File: src/rtl/muldiv_sequencer.sv
// Sequential multiply/divide unit. One radix-2 iteration per clock: shift-and-add
// for MULT/MULTU, restoring shift-subtract for DIV/DIVU. Both run on magnitudes,
// and the signs are restored in a final fixup cycle. HI/LO hold the last result.
module muldiv_sequencer #(
  parameter int WIDTH = 32
) (
  input  logic             Clk,
  input  logic             reset,
  input  logic             start,
  input  logic [1:0]       op,
  input  logic [WIDTH-1:0] rs_val,
  input  logic [WIDTH-1:0] rt_val,
  output logic             busy,
  output logic             done,
  output logic [WIDTH-1:0] hi,
  output logic [WIDTH-1:0] lo,
  output logic             div_by_zero,
  output logic [5:0]       count
);

  localparam logic [5:0] LastIter = 6'(WIDTH);

  typedef enum logic [1:0] {IDLE, CALC, FIXUP, DONE} state_t;

  state_t               state_q, state_d;
  logic [1:0]           opReg_q, opReg_d;
  logic                 signA_q, signA_d;
  logic                 signB_q, signB_d;
  logic [2*WIDTH-1:0]   work_q, work_d;
  logic [WIDTH-1:0]     operand_q, operand_d;
  logic [WIDTH-1:0]     hi_q, hi_d;
  logic [WIDTH-1:0]     lo_q, lo_d;
  logic                 dbz_q, dbz_d;
  logic [5:0]           count_q, count_d;

  logic                 rsNeg, rtNeg;
  logic [WIDTH-1:0]     rsMag, rtMag;
  logic [WIDTH:0]       mulSum;
  logic [2*WIDTH-1:0]   mulNext;
  logic [WIDTH:0]       remShift;
  logic [WIDTH:0]       diff;
  logic [2*WIDTH-1:0]   divNext;

  assign busy        = (state_q == CALC) || (state_q == FIXUP);
  assign done        = (state_q == DONE);
  assign hi          = hi_q;
  assign lo          = lo_q;
  assign div_by_zero = dbz_q;
  assign count       = count_q;

  // Operand magnitude and sign extraction, and one iteration step for each datapath
  always_comb begin
    rsNeg    = ~op[0] & rs_val[WIDTH-1];
    rtNeg    = ~op[0] & rt_val[WIDTH-1];
    rsMag    = rsNeg ? -rs_val : rs_val;
    rtMag    = rtNeg ? -rt_val : rt_val;
    mulSum   = {1'b0, work_q[2*WIDTH-1:WIDTH]} + {1'b0, operand_q};
    mulNext  = work_q[0] ? {mulSum, work_q[WIDTH-1:1]} : {1'b0, work_q[2*WIDTH-1:1]};
    remShift = {work_q[2*WIDTH-1:WIDTH], work_q[WIDTH-1]};
    diff     = remShift - {1'b0, operand_q};
    divNext  = diff[WIDTH] ? {remShift[WIDTH-1:0], work_q[WIDTH-2:0], 1'b0}
                           : {diff[WIDTH-1:0], work_q[WIDTH-2:0], 1'b1};
  end

  // Next-state logic: accept in IDLE/DONE, iterate in CALC, sign-correct and commit in FIXUP
  always_comb begin
    state_d   = state_q;
    opReg_d   = opReg_q;
    signA_d   = signA_q;
    signB_d   = signB_q;
    work_d    = work_q;
    operand_d = operand_q;
    hi_d      = hi_q;
    lo_d      = lo_q;
    dbz_d     = dbz_q;
    count_d   = count_q;
    unique case (state_q)
      IDLE, DONE: begin
        if (state_q == DONE) begin
          state_d = IDLE;
          count_d = '0;
        end
        if (start) begin
          opReg_d = op;
          signA_d = rsNeg;
          signB_d = rtNeg;
          count_d = '0;
          dbz_d   = 1'b0;
          if (op[1] && (rt_val == '0)) begin
            dbz_d   = 1'b1;
            hi_d    = rs_val;
            lo_d    = '1;
            work_d  = '0;
            state_d = DONE;
          end else if (op[1]) begin
            work_d    = {{WIDTH{1'b0}}, rsMag};
            operand_d = rtMag;
            state_d   = CALC;
          end else begin
            work_d    = {{WIDTH{1'b0}}, rtMag};
            operand_d = rsMag;
            state_d   = CALC;
          end
        end
      end
      CALC: begin
        work_d  = opReg_q[1] ? divNext : mulNext;
        count_d = count_q + 6'd1;
        if (count_q + 6'd1 == LastIter) begin
          state_d = FIXUP;
        end
      end
      FIXUP: begin
        if (opReg_q[1]) begin
          lo_d = (signA_q ^ signB_q) ? -work_q[WIDTH-1:0] : work_q[WIDTH-1:0];
          hi_d = signA_q ? -work_q[2*WIDTH-1:WIDTH] : work_q[2*WIDTH-1:WIDTH];
        end else begin
          {hi_d, lo_d} = (signA_q ^ signB_q) ? -work_q : work_q;
        end
        state_d = DONE;
      end
      default: state_d = IDLE;
    endcase
  end

  // State and datapath registers, cleared asynchronously so an abort never commits
  always_ff @(posedge Clk or negedge reset) begin
    if (!reset) begin
      state_q   <= IDLE;
      opReg_q   <= '0;
      signA_q   <= 1'b0;
      signB_q   <= 1'b0;
      work_q    <= '0;
      operand_q <= '0;
      hi_q      <= '0;
      lo_q      <= '0;
      dbz_q     <= 1'b0;
      count_q   <= '0;
    end else begin
      state_q   <= state_d;
      opReg_q   <= opReg_d;
      signA_q   <= signA_d;
      signB_q   <= signB_d;
      work_q    <= work_d;
      operand_q <= operand_d;
      hi_q      <= hi_d;
      lo_q      <= lo_d;
      dbz_q     <= dbz_d;
      count_q   <= count_d;
    end
  end

endmodule

File: config.mk
export PLATFORM = ihp-sg13g2
export DESIGN_NAME = muldiv_sequencer
export DESIGN_NICKNAME = d
export VERILOG_FILES = /design/src/rtl/muldiv_sequencer.sv
export SDC_FILE = /design/constraint.sdc
export NUM_CORES = 1
export LEC_CHECK = 0
export BUFFER_PORTS_ARGS = -buffer_cell sg13g2_buf_1
export CORE_MARGIN = 25
export CORE_UTILIZATION = 40
export CTS_BUF_LIST = sg13g2_buf_4 sg13g2_buf_8
export CTS_CLUSTER_DIAMETER = 40
export DETAILED_ROUTE_END_ITERATION = 6
export REMOVE_ABC_BUFFERS = 1
export SYNTH_ARGS = -nofsm -noshare
export SYNTH_HDL_FRONTEND = slang
export SYNTH_SLANG_ARGS = --single-unit
File: constraint.sdc
create_clock -name Clk -period 3.6 [get_ports Clk]
set_input_delay 0.54 -clock Clk [delete_from_list [all_inputs] [get_ports Clk]]
set_output_delay 0.54 -clock Clk [all_outputs]
set_load 0.05 [all_outputs]
==> results.yml <==
status:
  status: "finished with violations"
  violations: "fanout limit"
die:
  design.portCount: 142
  dieArea_mm2: 0.0998
  initial_core_util_pct: 40.9
  tap_cells: 0
  chipWidth_um: 316
  die_h_um: 316
  fp.coreArea_mm2: 0.0691
  fp-row-count: 69
finish:
  final_cell_area_mm2: 0.0296
  antenna_cells: 0
  regArea_mm2: 0.00843
  fillCellCount: 4297
  nNetsFinal: 2362
  multi_input_area_mm2: 0.0169
  drive_above_1_share_pct: 3.13
  area_delta_synth_final_pct: 4.78
  final_cell_mix: "buf_1, o21ai_1, nand2_1, nor2_1, xnor2_1"
  layout_commonest_cell: "buf_1"
power:
  ir_drop_mv: 18.6
  powerDensity_mw_per_mm2: 464
  leakage_nw: 2600
  p_total_mw: 13.8
route:
  route.vias.total: 15900
  dr.pass1.iters: 5
  initialDrtViolationCount: 1369
  via_per_inst: 6.89
  drtAntennaViolNets: 0
  drc_errors: 0
  wirelength_mm: 74.0
  wl_per_cell_um: 32.1
placement:
  io_buffers: 141
  placed_cell_area_mm2: 0.0284
  hpwlAfterDp_mm: 60.3
  gp_congestion: 0.520
run:
  max-cap-violations: 0
clock_network:
  cts_tree: "done"
  cts.htree.levels: 5
  post_cts_resized: 0
  path_clk_slew_ns: 0.03
  cts-root-buf: "buf_8"
  cts_setup_buffers: 0
  clock_latency_ns: 0.32
  ctsHoldBuffers: 0
  cts_buffer_depth: 3
  clock-sinks: 172
  cts_buffers: 49
sta:
  finalHoldViolCount: 0
  max_slew_margin_pct: 77.2
  max_freq_ghz: 0.326
  post-route-period-util_pct: 85.3
  drv_fanout: 1
  fin_worst_skew_ns: 0.0178
  slew_violations: 0
  worst_pin_slew_ns: 0.572
  setup_viol: 0
  fin_crit_ns: 3.07
  rsz0062_at_grt: "false"
global_routing:
  grt_pass1_vias: 15300
  grt_max_degree: 17
  grt_pass1_wl_mm: 111
  overflow: 0
  track_usage_pct: 9.67
  grt_antenna_before_repair: 0
synth:
  synth_area_mm2: 0.0283
  syn_inst: 2190
  synth-seq-cells: 172
  yosys_warnings: 1
  avgSynthCellArea_um2: 12.9
  ys_types: 34
  synth_seq_area_share_pct: 29.8
setup_path:
  worstSetupStartpointType: "flip-flop"
  cp.required_ns: 3.78
  cp_max_fo: 6
  end_kind: "flip-flop"
  critPathArrivalTime_ns: 3.25
  r2r_slack_ns: 0.53
  critPathKind: "flip-flop to flip-flop"
hold_path:
  holdCritPathClass: "flip-flop to flip-flop"
[per-layer routing]
layer | wire (um) | GRT usage, % | vias up
Metal3 | 33200 | 15.4 | 695
Metal5 | 42 | 0 | -
Metal4 | 4710 | 0.503 | 9
Metal2 | 36100 | 23.6 | 7465
Metal1 | - | - | 7693
[power breakdown]
| group | internal [mW] | total (mW) | switching, mW |
|---|---|---|---|
| Sequential | 3.84 | 4.51 | 0.671 |
| Clock | 1.01 | 1.64 | 0.629 |
| Combinational | 2.87 | 7.61 | 4.74 |
| Total | 7.72 | 13.8 | 6.04 |
[critical path: stages (launching register included)]
cell and delay, ns:
dfrbpq_1 0.22, or4_1 0.27, nor4_2 0.22, and4_1 0.26, nand4_1 0.22, nor4_2 0.19
nand4_1 0.33, o21ai_1 0.15, buf_1 0.20, nand2b_2 0.17, nand2b_1 0.21, o21ai_1 0.16
xor2_1 0.23, a21oi_1 0.10
[layout make-up]
class / count / area share [%]
Multi-Input combinational cell: 1630 / 57.1
Timing Repair Buffer: 356 / 8.77
Sequential cell: 172 / 28.4
Clock buffer: 49 / 3.90
Inverter: 84 / 1.54
Clock inverter: 12 / 0.221
[registers in the layout, summed over array words and instances, names as in the netlist]
signal / cells
count: 6
div_by_zero: 1
hi: 32
lo: 32
opReg_q: 1
operand_q: 32
signA_q: 1
signB_q: 1
state_q: 2
work_q: 64
[stage by stage]
step           setup WS [ns]  hold slack, ns  utilization, %  instances  setup TNS (ns)
4_1_cts                0.576           0.298            42.9       2303               0
3_5_place_dp           0.275           0.292            41.1       2242               0
3_3_place_gp           0.372           0.283            41.1       2242               0
6_report               0.531           0.298            42.9       2303               0
5_1_grt                0.256           0.310            42.9       2303               0
2_1_floorplan         -0.259           0.298               -       1886           -8.41
[Yosys cell counts]
master | instances | area share [%]
a22oi_1 | 92 | 3.5
a21oi_2 | 1 | 0.051
or4_1 | 14 | 0.72
nor3_1 | 54 | 1.7
and4_1 | 2 | 0.10
nand3b_1 | 11 | 0.49
and3_1 | 11 | 0.49
a221oi_1 | 29 | 1.5
xnor2_1 | 182 | 9.3
nor2b_2 | 1 | 0.045
or2_1 | 25 | 0.80
buf_1 | 250 | 6.4
nand2b_1 | 48 | 1.5
and2_1 | 40 | 1.3
a21oi_1 | 160 | 5.1
buf_4 | 19 | 0.98
mux2_1 | 73 | 4.7
nand4_1 | 22 | 0.85
buf_2 | 31 | 0.99
nand2b_2 | 2 | 0.10
inv_1 | 84 | 1.6
nor4_1 | 26 | 1.0
nor3_2 | 5 | 0.29
xor2_1 | 57 | 2.9
nor2_1 | 184 | 4.7
nor4_2 | 7 | 0.54
nand2_1 | 211 | 5.4
buf_8 | 4 | 0.33
nand3_1 | 40 | 1.3
nor2b_1 | 37 | 1.2
a21o_1 | 29 | 1.3
dfrbpq_1 | 172 | 30
or3_1 | 16 | 0.72
o21ai_1 | 251 | 8.1
[cell families (layout without fill, tap and decap cells)]
logic type	count (synthesis)	count (layout)	share of synthesized area, %
AOI/OAI and AO/OA	562	562	19.6
xor gates and xnor gates	239	239	12.3
buffers and inverters	388	501	10.3
DFF	172	172	29.8
muxes	73	73	4.69
and+or+nand+nor	756	756	23.3
[final timing paths]
path	start	end	cells past startpoint
max	work_q[2]	hi[12]	13
min	lo[27]	lo[27]	2
max reg2reg	work_q[2]	hi[12]	13
min reg2reg	lo[27]	lo[27]	2
max in group asynchronous	reset	work_q[46]	4
min in group asynchronous	reset	work_q[8]	1
(Power assumes the default switching activity.)
